--- src/rtl/uart_pkg.sv ---
// Shared UART definitions: TX state encoding, default baud divisor and parity helper.
package uart_pkg;

  typedef enum logic [2:0] {
    IDLE,
    START,
    DATA,
    PARITY,
    STOP
  } uart_tx_state_e;

  localparam int unsigned CLKS_PER_BIT_DEFAULT = 434;

  // Parity over the low nbits of data; odd=1 inverts the result.
  function automatic logic par_calc(input logic [7:0] data, input int unsigned nbits,
                                    input logic odd);
    logic p;
    p = odd;
    for (int unsigned i = 0; i < 8; i++) begin
      if (i < nbits) p = p ^ data[i];
    end
    return p;
  endfunction

endpackage

--- src/rtl/uart_baud_cnt.sv ---
// Bit-period counter: counts 0..TERMINAL and wraps, tick_o marks the last cycle of a bit.
module uart_baud_cnt #(
  parameter int unsigned TERMINAL = 433
) (
  input  logic clk,
  input  logic rst_ni,
  input  logic clr_i,
  input  logic en_i,
  output logic tick_o
);

  logic [15:0] cnt_q, cnt_d;

  assign tick_o = (cnt_q == 16'(TERMINAL));

  always_comb begin
    cnt_d = cnt_q;
    if (clr_i) begin
      cnt_d = '0;
    end else if (en_i) begin
      cnt_d = tick_o ? '0 : cnt_q + 16'd1;
    end
  end

  always_ff @(posedge clk or negedge rst_ni) begin
    if (!rst_ni) begin
      cnt_q <= '0;
    end else begin
      cnt_q <= cnt_d;
    end
  end

endmodule

--- src/rtl/uart_tx_core.sv ---
// UART transmitter: valid/ready byte intake, LSB-first frame with optional parity and 1-2 stops.
module uart_tx_core
  import uart_pkg::*;
#(
  parameter int unsigned CLKS_PER_BIT = CLKS_PER_BIT_DEFAULT,
  parameter int unsigned DATA_BITS    = 8,
  parameter int unsigned PARITY_EN    = 0,
  parameter int unsigned PARITY_ODD   = 0,
  parameter int unsigned STOP_BITS    = 1
) (
  input  logic       clk,
  input  logic       rst_ni,
  input  logic [7:0] tx_data_i,
  input  logic       tx_valid_i,
  output logic       tx_ready_o,
  output logic       tx_busy_o,
  output logic       tx_done_o,
  output logic       tx_o
);

  localparam logic [7:0] DataMask = 8'((16'd1 << DATA_BITS) - 16'd1);

  uart_tx_state_e state_q, state_d;
  logic [7:0]     shreg_q, shreg_d;
  logic [2:0]     bit_q, bit_d;
  logic           par_q, par_d;
  logic           tx_q, tx_d;
  logic           tick;
  logic           accept;
  logic           last_data;
  logic           last_stop;

  assign accept    = tx_valid_i && (state_q == IDLE);
  assign last_data = (bit_q == 3'(DATA_BITS - 1));
  assign last_stop = (bit_q == 3'(STOP_BITS - 1));

  uart_baud_cnt #(
    .TERMINAL (CLKS_PER_BIT - 1)
  ) u_baud_cnt (
    .clk    (clk),
    .rst_ni (rst_ni),
    .clr_i  (state_q == IDLE),
    .en_i   (state_q != IDLE),
    .tick_o (tick)
  );

  always_ff @(posedge clk or negedge rst_ni) begin
    if (!rst_ni) begin
      state_q <= IDLE;
    end else begin
      state_q <= state_d;
    end
  end

  always_comb begin
    state_d = state_q;
    unique case (state_q)
      IDLE:    if (accept) state_d = START;
      START:   if (tick) state_d = DATA;
      DATA:    if (tick && last_data) state_d = (PARITY_EN != 0) ? PARITY : STOP;
      PARITY:  if (tick) state_d = STOP;
      STOP:    if (tick && last_stop) state_d = IDLE;
      default: state_d = IDLE;
    endcase
  end

  // Parity is frozen at acceptance so it never depends on the shifting register.
  always_comb begin
    shreg_d = shreg_q;
    bit_d   = bit_q;
    par_d   = par_q;
    if (accept) begin
      shreg_d = tx_data_i & DataMask;
      par_d   = par_calc(tx_data_i, DATA_BITS, PARITY_ODD != 0);
      bit_d   = '0;
    end else if (tick) begin
      if (state_q == DATA) begin
        shreg_d = shreg_q >> 1;
        bit_d   = last_data ? 3'd0 : bit_q + 3'd1;
      end else if (state_q == STOP) begin
        bit_d = last_stop ? 3'd0 : bit_q + 3'd1;
      end
    end
  end

  // The line level is decoded from next-state values so tx_o is a true flop.
  always_comb begin
    tx_d = 1'b1;
    unique case (state_d)
      START:   tx_d = 1'b0;
      DATA:    tx_d = shreg_d[0];
      PARITY:  tx_d = par_d;
      default: tx_d = 1'b1;
    endcase
  end

  always_ff @(posedge clk or negedge rst_ni) begin
    if (!rst_ni) begin
      shreg_q <= '0;
      bit_q   <= '0;
      par_q   <= 1'b0;
      tx_q    <= 1'b1;
    end else begin
      shreg_q <= shreg_d;
      bit_q   <= bit_d;
      par_q   <= par_d;
      tx_q    <= tx_d;
    end
  end

  assign tx_o       = tx_q;
  assign tx_ready_o = (state_q == IDLE);
  assign tx_busy_o  = (state_q != IDLE);
  assign tx_done_o  = (state_q == STOP) && tick && last_stop;

endmodule
--- config.mk ---
export PLATFORM = asap7
export DESIGN_NAME = uart_tx_core
export DESIGN_NICKNAME = d
export VERILOG_FILES = /design/src/rtl/uart_pkg.sv /design/src/rtl/uart_baud_cnt.sv /design/src/rtl/uart_tx_core.sv
export SDC_FILE = /design/constraint.sdc
export NUM_CORES = 1
export LEC_CHECK = 0
export BUFFER_PORTS_ARGS = -buffer_cell BUFx2_ASAP7_75t_R
export CAP_MARGIN = 20
export CORE_ASPECT_RATIO = 1.25
export CORE_MARGIN = 1
export CORE_UTILIZATION = 55
export CORNER = TC
export CTS_CLUSTER_DIAMETER = 5
export DETAILED_ROUTE_END_ITERATION = 10
export PLACE_DENSITY = 0.77
export SETUP_SLACK_MARGIN = 30.0
export SYNTH_ARGS = -nofsm -noshare
export SYNTH_HDL_FRONTEND = slang
export SYNTH_SLANG_ARGS = --single-unit
--- constraint.sdc ---
# times in ps, capacitances in fF
create_clock -name clk -period 440 [get_ports clk]
set_clock_uncertainty 10 [all_clocks]
set_input_delay 22 -clock clk [delete_from_list [all_inputs] [get_ports clk]]
set_output_delay 22 -clock clk [all_outputs]
set_load 2 [all_outputs]
--- asap7_excerpts/config.mk ---
# Excerpt of asap7/config.mk
# The design's config.mk overrides what is set with ?=.
export DONT_USE_CELLS          = *x1p*_ASAP7* *xp*_ASAP7*
export DONT_USE_CELLS          += SDF* ICG*
export IO_PLACER_H             ?= M4
export IO_PLACER_V             ?= M5
export MIN_ROUTING_LAYER       ?= M2
export MIN_CLK_ROUTING_LAYER   ?= M4
export MAX_ROUTING_LAYER       ?= M7
--- asap7_excerpts/tech.lef ---
# Excerpt of asap7/lef/asap7_tech_1x_201209.lef
LAYER M2
  TYPE ROUTING ;
  DIRECTION HORIZONTAL ;
  WIDTH 0.018 ;
  PITCH 0.045 0.036 ;
END M2
LAYER M3
  TYPE ROUTING ;
  DIRECTION VERTICAL ;
  PITCH 0.036 ;
  WIDTH 0.018 ;
END M3
LAYER M4
  TYPE ROUTING ;
  DIRECTION HORIZONTAL ;
  PITCH 0.048 ;
  WIDTH 0.024 ;
END M4
LAYER M5
  TYPE ROUTING ;
  DIRECTION VERTICAL ;
  PITCH 0.048 ;
  WIDTH 0.024 ;
END M5
LAYER M6
  TYPE ROUTING ;
  DIRECTION HORIZONTAL ;
  PITCH 0.064 ;
  WIDTH 0.032 ;
END M6
LAYER M7
  TYPE ROUTING ;
  DIRECTION VERTICAL ;
  PITCH 0.064 ;
  WIDTH 0.032 ;
  TYPE ROUTING ;
  DIRECTION VERTICAL ;
END M7
# Excerpt of asap7/lef/asap7sc7p5t_28_R_1x_220121a.lef
SITE asap7sc7p5t
  CLASS CORE ;
  SIZE 0.054 BY 0.270 ;
END asap7sc7p5t
--- asap7_excerpts/setRC.tcl ---
# Excerpt of asap7/setRC.tcl
# kohm/um and fF/um, for estimates until the routed wires are extracted.
set_layer_rc -layer M2 -resistance 4.62311E-02 -capacitance 1.84542E-01
set_layer_rc -layer M3 -resistance 3.63251E-02 -capacitance 1.53955E-01
set_layer_rc -layer M4 -resistance 2.03083E-02 -capacitance 1.89434E-01
set_layer_rc -layer M5 -resistance 1.93005E-02 -capacitance 1.71593E-01
set_layer_rc -layer M6 -resistance 1.18619E-02 -capacitance 1.76146E-01
set_layer_rc -layer M7 -resistance 1.25311E-02 -capacitance 1.47030E-01
set_wire_rc -signal -resistance 3.23151E-02 -capacitance 1.73323E-01
set_wire_rc -clock -resistance 5.13971E-02 -capacitance 1.44549E-01
--- asap7_excerpts/cells.lib ---
/* Parts of the Liberty data used for synthesis and timing (excerpt, values as in the source).
   Cells: for some kinds of gate, the type with the most instances after synthesis of the first run.
   It also covers part of the worst setup path after synthesis of the first run. Delay tables are
   given for some arcs of that path, cut to the rows and columns near its slews and loads. Where
   several tables fit an arc's edges, the slowest sets its delay; tables that set no delay on this
   path are left out. Further tables are examples, with their first few index points only. All files
   have the units and conditions of the first. Other cells, attributes and tables are omitted. */
/* asap7/lib/NLDM/asap7sc7p5t_INVBUF_RVT_TT_nldm_220122.lib.gz */
library (asap7sc7p5t_INVBUF_RVT_TT_nldm_211120) {
  delay_model : table_lookup;
  capacitive_load_unit (1,ff);
  leakage_power_unit : "1pW";
  time_unit : "1ps";
  voltage_unit : "1V";
  nom_temperature : 25;
  nom_voltage : 0.7;
  operating_conditions (PVT_0P7V_25C) {
    process : 1;
    temperature : 25;
    voltage : 0.7;
  }
  lu_table_template (delay_template_7x7_x1) {
    variable_1 : input_net_transition;
    variable_2 : total_output_net_capacitance;
  }
  cell (BUFx6f_ASAP7_75t_R) {
    area : 0.1458;
    pin (Y) {
      direction : output;
      function : "A";
      timing () {
        related_pin : "A";
        timing_sense : positive_unate;
        timing_type : combinational;
        cell_fall (delay_template_7x7_x1) {
          index_1 ("10, 20, 40");
          index_2 ("2.88, 5.76");
          values ( \
            "17.6858, 19.9362", \
            "21.2604, 23.4789", \
            "27.2737, 29.6023" \
          );
        }
      }
    }
    pin (A) {
      direction : input;
      capacitance : 1.20287;
    }
  }
  cell (INVx1_ASAP7_75t_R) {
    area : 0.04374;
    leakage_power () {
      value : 51.1588;
    }
    pin (Y) {
      direction : output;
      function : "!A";
    }
    pin (A) {
      direction : input;
      capacitance : 0.619928;
    }
  }
}
/* asap7/lib/NLDM/asap7sc7p5t_SEQ_RVT_TT_nldm_220123.lib */
library (asap7sc7p5t_SEQ_RVT_TT_nldm_220123) {
  lu_table_template (delay_template_7x7) {
    variable_1 : input_net_transition;
    variable_2 : total_output_net_capacitance;
  }
  power_lut_template (passive_power_template_7x1) {
    variable_1 : input_transition_time;
  }
  cell (DFFASRHQNx1_ASAP7_75t_R) {
    area : 0.37908;
    leakage_power () {
      value : 288.555;
    }
    pin (QN) {
      direction : output;
      function : "IQN";
      timing () {
        related_pin : "CLK";
        timing_sense : non_unate;
        timing_type : rising_edge;
        cell_fall (delay_template_7x7) {
          index_1 ("5, 10");
          index_2 ("0.72, 1.44");
          values ( \
            "52.3163, 58.133", \
            "54.0278, 59.8579" \
          );
        }
      }
    }
    pin (CLK) {
      direction : input;
      capacitance : 0.462899;
      internal_power () {
        when : "(!D * !RESETN * !SETN * !QN)";
        rise_power (passive_power_template_7x1) {
          index_1 ("5, 10, 20");
          values ( \
            "0.267014, 0.264108, 0.259228" \
          );
        }
      }
    }
    pin (D) {
      direction : input;
      capacitance : 0.561679;
    }
    pin (RESETN) {
      direction : input;
      capacitance : 0.73979;
    }
    pin (SETN) {
      direction : input;
      capacitance : 1.07945;
    }
    ff (IQN,IQNN) {
      clear : "!SETN";
      clocked_on : "CLK";
      next_state : "!D";
      preset : "!RESETN";
    }
  }
}
/* asap7/lib/NLDM/asap7sc7p5t_SIMPLE_RVT_TT_nldm_211120.lib.gz */
library (asap7sc7p5t_SIMPLE_RVT_TT_nldm_211120) {
  lu_table_template (delay_template_7x7_x1) {
    variable_1 : input_net_transition;
    variable_2 : total_output_net_capacitance;
  }
  power_lut_template (power_template_7x7_x1) {
    variable_1 : input_transition_time;
    variable_2 : total_output_net_capacitance;
  }
  cell (AND2x4_ASAP7_75t_R) {
    area : 0.1458;
    pin (Y) {
      direction : output;
      function : "(A * B)";
      timing () {
        related_pin : "B";
        timing_sense : positive_unate;
        timing_type : combinational;
        cell_rise (delay_template_7x7_x1) {
          index_1 ("10, 20");
          index_2 ("2.88, 5.76, 11.52");
          values ( \
            "20.1789, 23.7591, 30.0405", \
            "23.3771, 26.9482, 33.2286" \
          );
        }
      }
    }
    pin (A) {
      direction : input;
      capacitance : 1.02282;
    }
    pin (B) {
      direction : input;
      capacitance : 0.986417;
    }
  }
  cell (AND3x1_ASAP7_75t_R) {
    area : 0.08748;
    leakage_power () {
      value : 100.76;
    }
    pin (Y) {
      direction : output;
      function : "(A * B * C)";
      internal_power () {
        related_pin : "C";
        rise_power (power_template_7x7_x1) {
          index_1 ("5, 10, 20");
          index_2 ("0.72, 1.44, 2.88");
          values ( \
            "0.0961498, 0.100344, 0.104852", \
            "0.092988, 0.09699, 0.101525", \
            "0.0883267, 0.0919577, 0.0942104" \
          );
        }
      }
    }
    pin (A) {
      direction : input;
      capacitance : 0.589755;
    }
    pin (B) {
      direction : input;
      capacitance : 0.553015;
    }
    pin (C) {
      direction : input;
      capacitance : 0.55229;
    }
  }
  cell (OR4x1_ASAP7_75t_R) {
    area : 0.10206;
    pin (Y) {
      direction : output;
      function : "(A) + (B) + (C) + (D)";
      timing () {
        related_pin : "C";
        timing_sense : positive_unate;
        timing_type : combinational;
        cell_fall (delay_template_7x7_x1) {
          index_1 ("20, 40, 80");
          index_2 ("2.88, 5.76, 11.52");
          values ( \
            "49.7185, 60.7637, 80.4681", \
            "53.553, 64.5761, 84.3151", \
            "59.9944, 71.2785, 91.1183" \
          );
        }
      }
    }
    pin (A) {
      direction : input;
      capacitance : 0.596175;
    }
    pin (B) {
      direction : input;
      capacitance : 0.551855;
    }
    pin (C) {
      direction : input;
      capacitance : 0.547777;
    }
    pin (D) {
      direction : input;
      capacitance : 0.567232;
    }
  }
  cell (OR5x1_ASAP7_75t_R) {
    area : 0.11664;
    pin (Y) {
      direction : output;
      function : "(A) + (B) + (C) + (D) + (E)";
      timing () {
        related_pin : "E";
        timing_sense : positive_unate;
        timing_type : combinational;
        cell_fall (delay_template_7x7_x1) {
          index_1 ("10, 20");
          index_2 ("1.44, 2.88, 5.76");
          values ( \
            "51.051, 58.3369, 70.1981", \
            "52.9409, 60.2208, 72.0801" \
          );
        }
      }
    }
    pin (A) {
      direction : input;
      capacitance : 0.516661;
    }
    pin (B) {
      direction : input;
      capacitance : 0.469667;
    }
    pin (C) {
      direction : input;
      capacitance : 0.468006;
    }
    pin (D) {
      direction : input;
      capacitance : 0.468636;
    }
    pin (E) {
      direction : input;
      capacitance : 0.505944;
    }
  }
  cell (XOR2x2_ASAP7_75t_R) {
    area : 0.16038;
    pin (Y) {
      direction : output;
      function : "(A * !B) + (!A * B)";
      timing () {
        related_pin : "B";
        timing_sense : negative_unate;
        timing_type : combinational;
        when : "A";
        cell_rise (delay_template_7x7_x1) {
          index_1 ("20, 40");
          index_2 ("1.44, 2.88");
          values ( \
            "37.7394, 41.5295", \
            "43.6157, 47.4716" \
          );
        }
      }
    }
    pin (A) {
      direction : input;
      capacitance : 0.920837;
    }
    pin (B) {
      direction : input;
      capacitance : 0.972031;
    }
  }
}
# Yosys cells after proc, flatten, opt, wreduce, memory -nomap -nowiden
# Index checks and enable logic that the tools add are counted.
# Widths: inputs -> output; s select.
# totals
output_inout_bits,4
wordCells,59
reg_bits,32
in_bits,11
# classes
bitwise_logic,7
eq_ne,9
reduce_logical,14
n_addsub,2
n_mux,20
# op_table
operator,n
$mux 16,3
$mux 3,11
$mux 8,3
$add 16x1->16 const B,1
$eq 16x9->1 const B,1
$pmux 3 s5,1
$eq 3x2->1 const B,4
$xor 1x1->1,7
$eq 3x1->1 const B,2
$eq 3x3->1 const B,2
$logic_not 3->1,2
$reduce_bool 2->1,3
$reduce_bool 3->1,2
$logic_and 1x1->1,5
$reduce_and 2->1,2
$add 3x1->3 const B,1
$pmux 1 s3,1
$mux 1,1

# Depth between registers and ports, before layout
# Gate-level depths: netlist of the first run.
# depth
depth_word,9
mapped_depth,9
ltp_nobuf,7

# Cells and area by module
# A second synthesis of the first run with hierarchy kept.
# unflattened
hier_cells,193
hier_area_um2,28.650
# modules_own_cells
module,seq_area_each_um2,cells_each,area_each_um2,instances
uart_tx_core,6.065,103,15.047,1
uart_baud_cnt,6.065,90,13.603,1

# Worst setup path after synthesis of the first run
# Ideal clock, no wire load.
# synth_timing
path_type,reg-to-reg
start,register u_baud_cnt.cnt_q[0]
end,register u_baud_cnt.cnt_q[13]
slack_ps,108.3
path_stages_with_launch,7
required_time_ps,411.5
t_arrival_ps,303.1
setup_time_ps,18.5
period_less_slack_ps,331.7
n_path_buf,1
path_cell_list,DFFASRHQNx1 > BUFx6f > OR5x1 > OR4x1 > OR4x1 > XOR2x2 > AND2x4
# synth_via
elab_chain_len,4
elab_cells_between_ends,5
classes_between,1 x add/sub; 1 x eq/ne; 3 x mux
# synth_lines
element,line,rtl
"start, declared",uart_baud_cnt.sv:12,"logic [15:0] cnt_q, cnt_d;"
"start signal, assigned",uart_baud_cnt.sv:29,cnt_q <= cnt_d;
$add 16x1->16 or $eq 16x9->1 (tied branches),"uart_baud_cnt.sv:21, uart_baud_cnt.sv:14",
$mux 16 *,uart_baud_cnt.sv:21,cnt_d = tick_o ? '0 : cnt_q + 16'd1;
$mux 16 *,uart_baud_cnt.sv:20,end else if (en_i) begin
$mux 16 *,uart_baud_cnt.sv:18,if (clr_i) begin
net u_baud_cnt.cnt_d[13],uart_baud_cnt.sv:12,
# Mark *: on every way through the listed nets, which the timed path passes. The rest lies on a longest branch. The select of a mux whose other input is x is not followed.
# A chain may end at the register's enable or synchronous reset.

# Worst setup path in the final report of the first run
# Ends and elaborated chain as after synthesis.

# The excerpt's cells in the synthesized netlist of the first run
# synth_cells_by_type
lib_cell,n,total_area_um2
DFFASRHQNx1,32,12.131
INVx1,20,0.875
AND3x1,17,1.487
OR4x1,7,0.714
XOR2x2,4,0.642
OR5x1,2,0.233
AND2x4,1,0.146
BUFx6f,1,0.146
other types (20),98,10.221
total,182,26.594

# Worst setup path after synthesis of the first run, arc by arc
# Ideal clock, no wire load.
# synth_launch
path_type,reg-to-reg
launch_clk_at_ps,0.0
# synth_arcs
lib_cell,pins,edge_in_out,input_transition_ps,load_fF,cell_delay_ps,t_out_ps
DFFASRHQNx1,CLK -> QN,rise -> fall,0.0,1.20,54.5,54.5
BUFx6f,A -> Y,fall -> fall,25.6,5.18,24.7,79.2
OR5x1,E -> Y,fall -> fall,11.0,3.15,59.6,138.9
OR4x1,C -> Y,fall -> fall,33.5,4.11,57.0,195.9
OR4x1,D -> Y,fall -> fall,36.9,2.46,51.1,247.0
XOR2x2,B -> Y,fall -> rise,26.3,0.99,38.4,285.4
AND2x4,B -> Y,rise -> rise,11.3,0.56,17.7,303.1
# synth_path_end
t_arrival_ps,303.1
required_time_ps,411.5
slack_ps,108.3

==> metrics.txt, run 1 <==
Initial Util between 50% and 60%; final hold vios 0; worst min path class in2reg; maximum clock rate roughly 2.8 GHz; area of the multi-input gates 13.1 um^2; most frequent cells in the layout BUFx2 (34), DFFASRHQNx1 (32), TIEHIx1 (32); GRT Util Overall roughly 7.5%; Max Fanout on Critical Path 7; FILL cells around 250; DR iter-0 viols 24; Required @ worst endpoint about 470 ps; die height ~10 um; total wire length between 400 and 500 um; Slew Viols, Final 0; most frequent CP cell OR4x1; CTS max path bufs 2; largest net degree at the start of global routing 25; Worst Reg-to-Reg Cells 5; Clk Latency, worst-skew pair roughly 51 ps; Mapped Cells ~180; Worst path depth 5; total grt overflow 0; RSZ-0062 raised after global routing false; pwr dens approximately 3700 nW/um^2; # DRC 0; TritonRoute pass-1 iters 3; vias in the first global route approximately 1800; Finished Cell Area 31.8 um^2; Core Util, Final a little under 70%; crit path time final about 360 ps; CTS tree built; Slowest-stage cell, CP DFFASRHQNx1; cts repair resizes 0; floorplan core area ~47 um^2; Crit path arrival time ~380 ps; Synth Register Bits 32; Peak VDD IR between 0.001 and 0.0015 V; library cells used by synthesis 28; Slew HR roughly two thirds; Critical Path Start Type flop; Buf+Inv Stages, Crit Path 0; Mapped Area about 27 um^2; row cnt 28; DP Area 30.1 um^2; slew of the pin with the lowest slew margin 103 ps; FF/Latch Area around 12 um^2; outcome completed; share of post-route cells with drive strength above 1 28.8%; Num Clock Sinks 32; total CTS buffers 5; Layout area overhead 19.5%; CP endpoint kind flop; yosys warns 1; Tcrit/Tclk final 80.7%; via/cell ratio ~6.4; antenna cells 0; placed wire-length estimate 320 um; I/O pin cnt 15; count of input and output buffers 14; full die area between 80 and 90 um^2; CP cell instances OR5x1 > OR4x1 > OR4x1 > XOR2x2 > AND2x4; Crit Path Category reg2reg; die width 8.22 um; Seq/Total Area, Yosys about 46%; first-pass GRT wire length between 700 and 800 um; Avg WL per Cell 1.53 um; Setup-failing EPs final 0; Final nets approximately 250; Pleak approximately 0.025 uW; CP peak stage delay 88 ps; Root Driver BUFx2; crit-path leading delay family simple AND/OR/NAND/NOR gates; ANT nets after route 0; commonest non-fill, non-tap cell in the layout BUFx2; max_cap viols 0; Hold Crit Depth 3; vias 1908; gp weighted congestion 0.516; Worst-path clk slew about 29 ps; synthesized area per cell 0.146 um^2; TNS Setup 0 ps; H-tree depth 2
what timing repair did:
item | in CTS | in global routing
hold endpoints to repair | 34 | 4
hold buffers | 9 | 4
setup buffers | 0 | 0
worst reg2reg max path: stages (launching register included):
cell	delay (ps)
DFFASRHQNx1	88
OR5x1	70
OR4x1	60
OR4x1	54
XOR2x2	40
AND2x4	18
path summary, 6_finish.rpt:
| path | from | endpoint | slack [ps] |
|---|---|---|---|
| min | tx_data_i[2] | shreg_q[2] | 3 |
| max | u_baud_cnt.cnt_q[0] | u_baud_cnt.cnt_q[13] | 85 |
| min reg2reg | par_q | par_q | 57 |
| max in group asynchronous | rst_ni | u_baud_cnt.cnt_q[9] | 331 |
| min in group asynchronous | rst_ni | u_baud_cnt.cnt_q[0] | 3 |
| max reg2reg | u_baud_cnt.cnt_q[0] | u_baud_cnt.cnt_q[13] | 85 |
per-layer routing:
layer / vias to the layer above / routed length (um) / GRT usage (%)
M7: - / 0 / 0
M3: 99 / 243 / 16.1
M2: 1065 / 163 / 15.8
M1: 724 / - / -
M6: 0 / 0 / 0
M5: 0 / 16 / 2.52
M4: 20 / 35 / 2.23
synth_stat cells, drive strengths merged:
cell type  instances  share of area (%)
BUF                5                1.8
OAI21              6                2.6
NOR2               7                2.3
OR4                7                2.7
INV               20                3.3
OR3                6                2.0
DFFASRHQN         32                 46
AND4               6                2.3
AO32               7                3.1
OR5                2               0.88
AND2              10                3.5
OA21               5                1.9
AO221              1               0.55
AO21              11                3.6
XOR2               4                2.4
OA211              1               0.44
AOI21              3                1.3
AO31               2                1.8
XNOR2              8                4.8
TIEHI              1               0.16
OR2                5                1.6
NAND2             13                4.3
AND3              17                5.6
AND5               2               0.88
NOR3               1               0.60
report_power, final:
group / internal [uW] / total (uW) / switching (uW)
clock: 23.5 / 51.8 / 28.3
combinational: 6.62 / 13.3 / 6.64
sequential: 52.0 / 52.0 / 0
total: 82.1 / 117 / 34.9
flip-flops by register name (all words and copies together), names as in the netlist:
| name | count |
|---|---|
| par_q | 1 |
| shreg_q | 8 |
| tx_o | 1 |
| state_q | 3 |
| u_baud_cnt.cnt_q | 16 |
| bit_q | 3 |
cell families (layout without fill, tap and decap cells):
family / count (synthesis) / after routing / share of synthesized area [%]
XOR/XNOR: 12 / 12 / 7.24
AND/OR/NAND/NOR: 76 / 76 / 26.6
other: 1 / 32 / 0.164
buffers and inverters: 25 / 55 / 5.04
AO/OA/AOI/OAI: 36 / 36 / 15.3
flip-flops: 32 / 32 / 45.6
final cells by class:
type                            count  area share [%]
Clock buffer                        8            2.16
Inverter                           20            2.75
Tie cell                           32            4.41
Tap cell                           56            5.14
Multi-Input combinational cell    124            41.2
Timing Repair Buffer               27            6.20
Sequential cell                    32            38.2
stage by stage:
step                setup WS, ps  std cells  total power [uW]  hold slack [ps]
global route                76.5        299               120            0.484
floorplan                    108        213              60.9            -14.7
detailed placement          93.2        278              65.0             39.8
finish                      84.8        299               117             2.66
global placement            96.5        278              65.0             39.6
CTS                         87.6        295               116            0.202
(Power assumes the default switching activity.)
==> inputs of run 2 (changes only) <==
Settings changed: CORE_UTILIZATION 55 to 54, PLACE_DENSITY 0.77 to 0.78.
Clock period 440 ps to 285 ps, I/O delays scaled along.
==> run 2 against run 1 <==
  * The flow now finishes with violations (negative setup slack)
  * Count of clock-buffer cells in the layout shrank 1
  * Sequential cell count is the same
  * Combinational power grew 61%
  * Largest cell class unchanged
==> metrics.txt, run 2 (same netlist as run 1, synthesis figures left out) <==
Top Registers u_baud_cnt.cnt_q x16, shreg_q x8; share of post-route cells with drive strength above 1 45.6% (+17 points); Slew Viols, Final 0 (unchanged); Max Fanout on Critical Path 6 (-1); TNS Setup -94.3 ps (-94.3 ps); total grt overflow 0 (unchanged); die width 8.28 um (+0.69%); max_cap viols 0 (unchanged); die height 9.85 um (+0.73%); Initial Util 56.6% (-0.50 points); # DRC 0 (unchanged); Slew HR 57.7% (-10 points); Core Util, Final 80.3% (+12 points); failing checks negative setup slack; Pleak 0.0385 uW (+55%); Reg with most FFs u_baud_cnt.cnt_q; largest net degree at the start of global routing 32 (+28%); pwr dens 4910 nW/um^2 (+33%); commonest non-fill, non-tap cell in the layout BUFx3; CP peak stage delay 68 ps (-20 ps); most frequent CP cell OR4x1; most frequent cells in the layout BUFx3 (43), BUFx2 (33), DFFASRHQNx1 (32), TIEHIx1 (32), AND3x1 (16); worst min path class in2async; floorplan core area 46.9 um^2 (+0.88%); via/cell ratio 6.23 (-2.3%); TritonRoute pass-1 iters 4 (+1); DR iter-0 viols 48 (+100%); RSZ-0062 raised after global routing true; Worst-path clk slew 29 ps (about the same); total wire length 577 um (+26%); GRT Util Overall 8.81% (+1.3 points); H-tree depth 2 (unchanged); Required @ worst endpoint 307 ps (-158 ps); total CTS buffers 5 (unchanged); Crit path arrival time 323 ps (-57 ps); CP endpoint kind flop; Slowest-stage cell, CP DFFASRHQNx1; CTS tree built; Peak VDD IR 0.00168 V (+59%); Num Clock Sinks 32 (unchanged); antenna cells 0 (unchanged); slew of the pin with the lowest slew margin 135 ps (+32.0 ps); CP cell instances BUFx3 > OR4x1 > OR4x1 > OR4x2 > OA21x2 > AOI21x1; full die area 81.5 um^2 (+1.4%); Layout area overhead 41.8%; Setup-failing EPs final 11 (+11); hold slack 2.87 ps (+0.215 ps); first-pass GRT wire length 901 um (+17%); ANT nets after route 0 (unchanged); final hold vios 0 (unchanged); I/O pin cnt 15 (unchanged); row cnt 28 (unchanged); vias in the first global route 2086 (+18%); Crit Path Category reg2reg; Root Driver BUFx2; maximum clock rate 3.32 GHz (+18%); Avg WL per Cell 1.65 um (+7.9%); placed wire-length estimate 357 um (+12%); Clk Latency, worst-skew pair 50 ps (about the same); Tcrit/Tclk final 106% (+25 points); vias 2182 (+14%); PnR worst setup slack -16.3 ps (-101 ps); Final nets 305 (+21%); CTS max path bufs 2 (unchanged); outcome finished with violations; Largest register FFs 16 (unchanged); count of input and output buffers 14 (unchanged); Critical Path Start Type flop; crit path time final 301 ps (-53.9 ps); gp weighted congestion 0.535 (+3.7%)
-- run 2: final cells by class --
| class | count | area, um^2 |
|---|---|---|
| inverters | 20 | 0.948 |
| flip-flops and latches | 32 | 12.1 |
| repair buffers | 79 | 6.97 |
| tie cells | 32 | 1.40 |
| well taps | 56 | 1.63 |
| multi-input cells | 124 | 13.9 |
| clock buffers | 7 | 0.714 |
| fillers | 221 | 9.23 |
-- run 2: critical path: cells and delay by family (launching register included) --
family	cells	cell delay [ps]
AO/OA/AOI/OAI	2	41
buffers and inverters	1	25
flip-flops	1	68
AND/OR/NAND/NOR	3	138
-- run 2: layer usage --
layer | vias up | GRT usage [%] | routed length (um)
M3 | 126 | 20.8 | 341
M4 | 13 | 2.67 | 41
M7 | - | 0 | 0
M2 | 1216 | 16.9 | 184
M6 | 0 | 0 | 0
M5 | 0 | 1.78 | 9
M1 | 827 | - | -
-- run 2: path summary, 6_finish.rpt --
| check | from | endpoint | slack [ps] | cells past startpoint |
|---|---|---|---|---|
| max reg2reg | u_baud_cnt.cnt_q[4] | bit_q[2] | -16 | 6 |
| max in group asynchronous | rst_ni | u_baud_cnt.cnt_q[5] | 194 | 5 |
| min reg2reg | par_q | par_q | 58 | 2 |
| min in group clk | tx_data_i[0] | shreg_q[0] | 8 | 4 |
| min | rst_ni | tx_o | 3 | 5 |
| max | u_baud_cnt.cnt_q[4] | bit_q[2] | -16 | 6 |
-- run 2: repair_timing --
item / in CTS / in global routing
hold buffers: 15 / 1
hold endpoints to repair: 40 / 1
pin swaps: 25 / 11
setup buffers: 15 / 5
setup endpoints to repair: 28 / 29
resized for setup: 16 / 7
-- run 2: stage by stage --
stage	cells	cell area, um^2	worst slack, ps	total power, uW
floorplan	213	28.4	-40.5	94.0
global placement	307	33.1	-13.1	100
detailed placement	307	33.1	-14.1	100
CTS	344	37.0	-17.7	185
global route	350	37.7	-23.2	191
finish	350	37.7	-16.3	185
-- run 2: power by group --
part	internal [uW]	switching (uW)	total, uW
registers	80.3	0	80.3
clock network	41.3	42.2	83.4
logic	10.7	10.6	21.4
==> inputs of run 3 (changes only) <==
Settings changed: SKIP_LAST_GASP set to 1.
==> run 3 against run 2 <==
  * Die area is the same
  * Setup slack gained 0.22 ps
  * The run still ends with negative setup slack unresolved
  * Global-route usage is essentially flat
==> metrics.txt, run 3 (same netlist as run 1, synthesis figures left out) <==
Net Sw Power 53.1 uW (+0.64%); Largest register FFs 16 (unchanged); Clk Latency, worst-skew pair 50 ps (about the same); die width 8.28 um (unchanged); first-pass GRT wire length 900 um (-0.11%); # DRC 0 (unchanged); M2 Wirelength 184 um (unchanged); pwr dens 4920 nW/um^2 (+0.34%); Crit Path Category reg2reg; total wire length 575 um (-0.35%); Clock Power Share 45.2% (about the same); M3 WL 340 um (-0.29%); count of input and output buffers 14 (unchanged); floorplan core area 46.9 um^2 (unchanged); GRT Util Overall 8.80% (-0.0090 points); Root Driver BUFx2; slew of the pin with the lowest slew margin 136 ps (+0.362 ps); Worst Reg-to-Reg Cells 5 (-1); H-tree depth 2 (unchanged); share of post-route cells with drive strength above 1 45.6% (unchanged); worst reg2reg path startpoint u_baud_cnt.cnt_q[3]; failing checks negative setup slack; most frequent cells in the layout BUFx3 (44), BUFx2 (33), DFFASRHQNx1 (32), TIEHIx1 (32), AND3x1 (16); CTS max path bufs 2 (unchanged); setup slack, reg-to-reg -16 ps (about the same); Tcrit/Tclk final 106% (about the same); max_cap viols 0 (unchanged); Logic pwr share 11.5% (about the same); I/O pin cnt 15 (unchanged); Core Util, Final 80.2% (-0.12 points); antenna cells 0 (unchanged); Required @ worst endpoint 309 ps (+3 ps); PnR worst setup slack -16.1 ps (+0.224 ps); total grt overflow 0 (unchanged); final hold vios 0 (unchanged); dpl ws -14.1 ps (unchanged); DR iter-0 viols 34 (-29%); FILL cells 221 (unchanged); largest net degree at the start of global routing 32 (unchanged); Slew Viols, Final 0 (unchanged); outcome finished with violations; Layout area overhead 41.6%; worst min path class in2async; Top Registers u_baud_cnt.cnt_q x16, shreg_q x8; Reg with most FFs u_baud_cnt.cnt_q; RSZ-0062 raised after global routing true; gp weighted congestion 0.535 (unchanged); Pleak 0.0383 uW (-0.55%); Setup-failing EPs final 11 (unchanged); total CTS buffers 5 (unchanged); Worst-path clk slew 30 ps (+2 ps); die height 9.85 um (unchanged); placed wire-length estimate 357 um (unchanged); Crit path arrival time 325 ps (+2 ps); Avg WL per Cell 1.64 um (-0.35%); WL M4 41 um (unchanged); TritonRoute pass-1 iters 4 (unchanged); Initial Util 56.6% (unchanged); Tot Pwr 185 uW (+0.18%); Worst Setup SP u_baud_cnt.cnt_q[3]; placed cells 307 (unchanged); Top Metal Used M5; Critical Path Start Type flop; Slew HR 57.6% (-0.11 points); Finished Cell Area 37.7 um^2 (-0.15%); full die area 81.5 um^2 (unchanged); DP Area 33.1 um^2 (unchanged); Final nets 305 (unchanged); Max Fanout on Critical Path 4 (-2); sequential fraction of design power 43.3% (about the same); crit path time final 301 ps (-0.224 ps); Peak VDD IR 0.00169 V (+0.75%); Num Clock Sinks 32 (unchanged); via/cell ratio 6.24 (about the same); Sw Share 28.6% (+0.13 points); ANT nets after route 0 (unchanged); CP endpoint kind flop; commonest non-fill, non-tap cell in the layout BUFx3; vias in the first global route 2083 (-0.14%); final non-filler cell total 350 (unchanged); maximum clock rate 3.32 GHz (about the same); internal power 132 uW (about the same); row cnt 28 (unchanged); CTS tree built; vias 2183 (+0.046%); FF-to-FF End u_baud_cnt.cnt_q[13]
run 3: cell count changes in the layout (fill, tap and decap cells not counted):
cell,before,now
BUFx3,43,44
BUFx6f,8,7
run 3: layer usage:
layer / vias to the layer above / global-route usage [%]
M7: - / 0
M6: 0 / 0
M5: 0 / 1.84
M4: 15 / 2.67
M3: 125 / 20.8
M2: 1216 / 16.8
M1: 827 / -
run 3: worst max path at each step:
stage,slack [ps],cells past startpoint,to
after floorplan,-41,5,u_baud_cnt.cnt_q[13]
after global placement,-13,6,bit_q[2]
after detailed placement,-14,6,bit_q[2]
after CTS,-18,6,bit_q[2]
after global routing,-23,6,bit_q[2]
final,-16,5,u_baud_cnt.cnt_q[13]
run 3: power groups by stage:
stage	sequential, uW	combinational [uW]	clock, uW
after floorplan	83.1	10.8	0
after global placement	83.1	17.2	0
after detailed placement	83.1	17.2	0
after CTS	80.3	20.7	84.5
after global routing	80.2	22.3	88.0
final	80.3	21.4	83.8
run 3: timing repair:
| item | CTS | global route |
|---|---|---|
| setup buffers | 15 | 5 |
| resized for setup | 15 | 7 |
| setup endpoints to repair | 28 | 29 |
| hold endpoints to repair | 40 | 1 |
| pin swaps | 25 | 9 |
| hold buffers | 15 | 1 |
run 3: final cells by class:
type / count / area (um^2) / share of cell area [%]
tie: 32 / 1.40 / 3.72
sequential: 32 / 12.1 / 32.2
clock buffer: 7 / 0.714 / 1.90
multi-input combinational: 124 / 13.9 / 37.0
inverter: 20 / 0.948 / 2.52
tap: 56 / 1.63 / 4.34
timing repair buffer: 79 / 6.91 / 18.4
run 3: worst max-delay path: stages, from the launching register on:
cell	delay [ps]
DFFASRHQNx1	68
OR5x1	54
OR4x1	50
OR4x1	47
XOR2x2	38
AND2x4	18
run 3: through the flow:
step	hold WS [ps]	setup TNS, ps
2_1_floorplan	-22.4	-105
3_3_place_gp	32.0	-36.2
3_5_place_dp	32.2	-40.2
4_1_cts	1.57	-88.9
5_1_grt	1.48	-206
6_report	2.51	-91.6
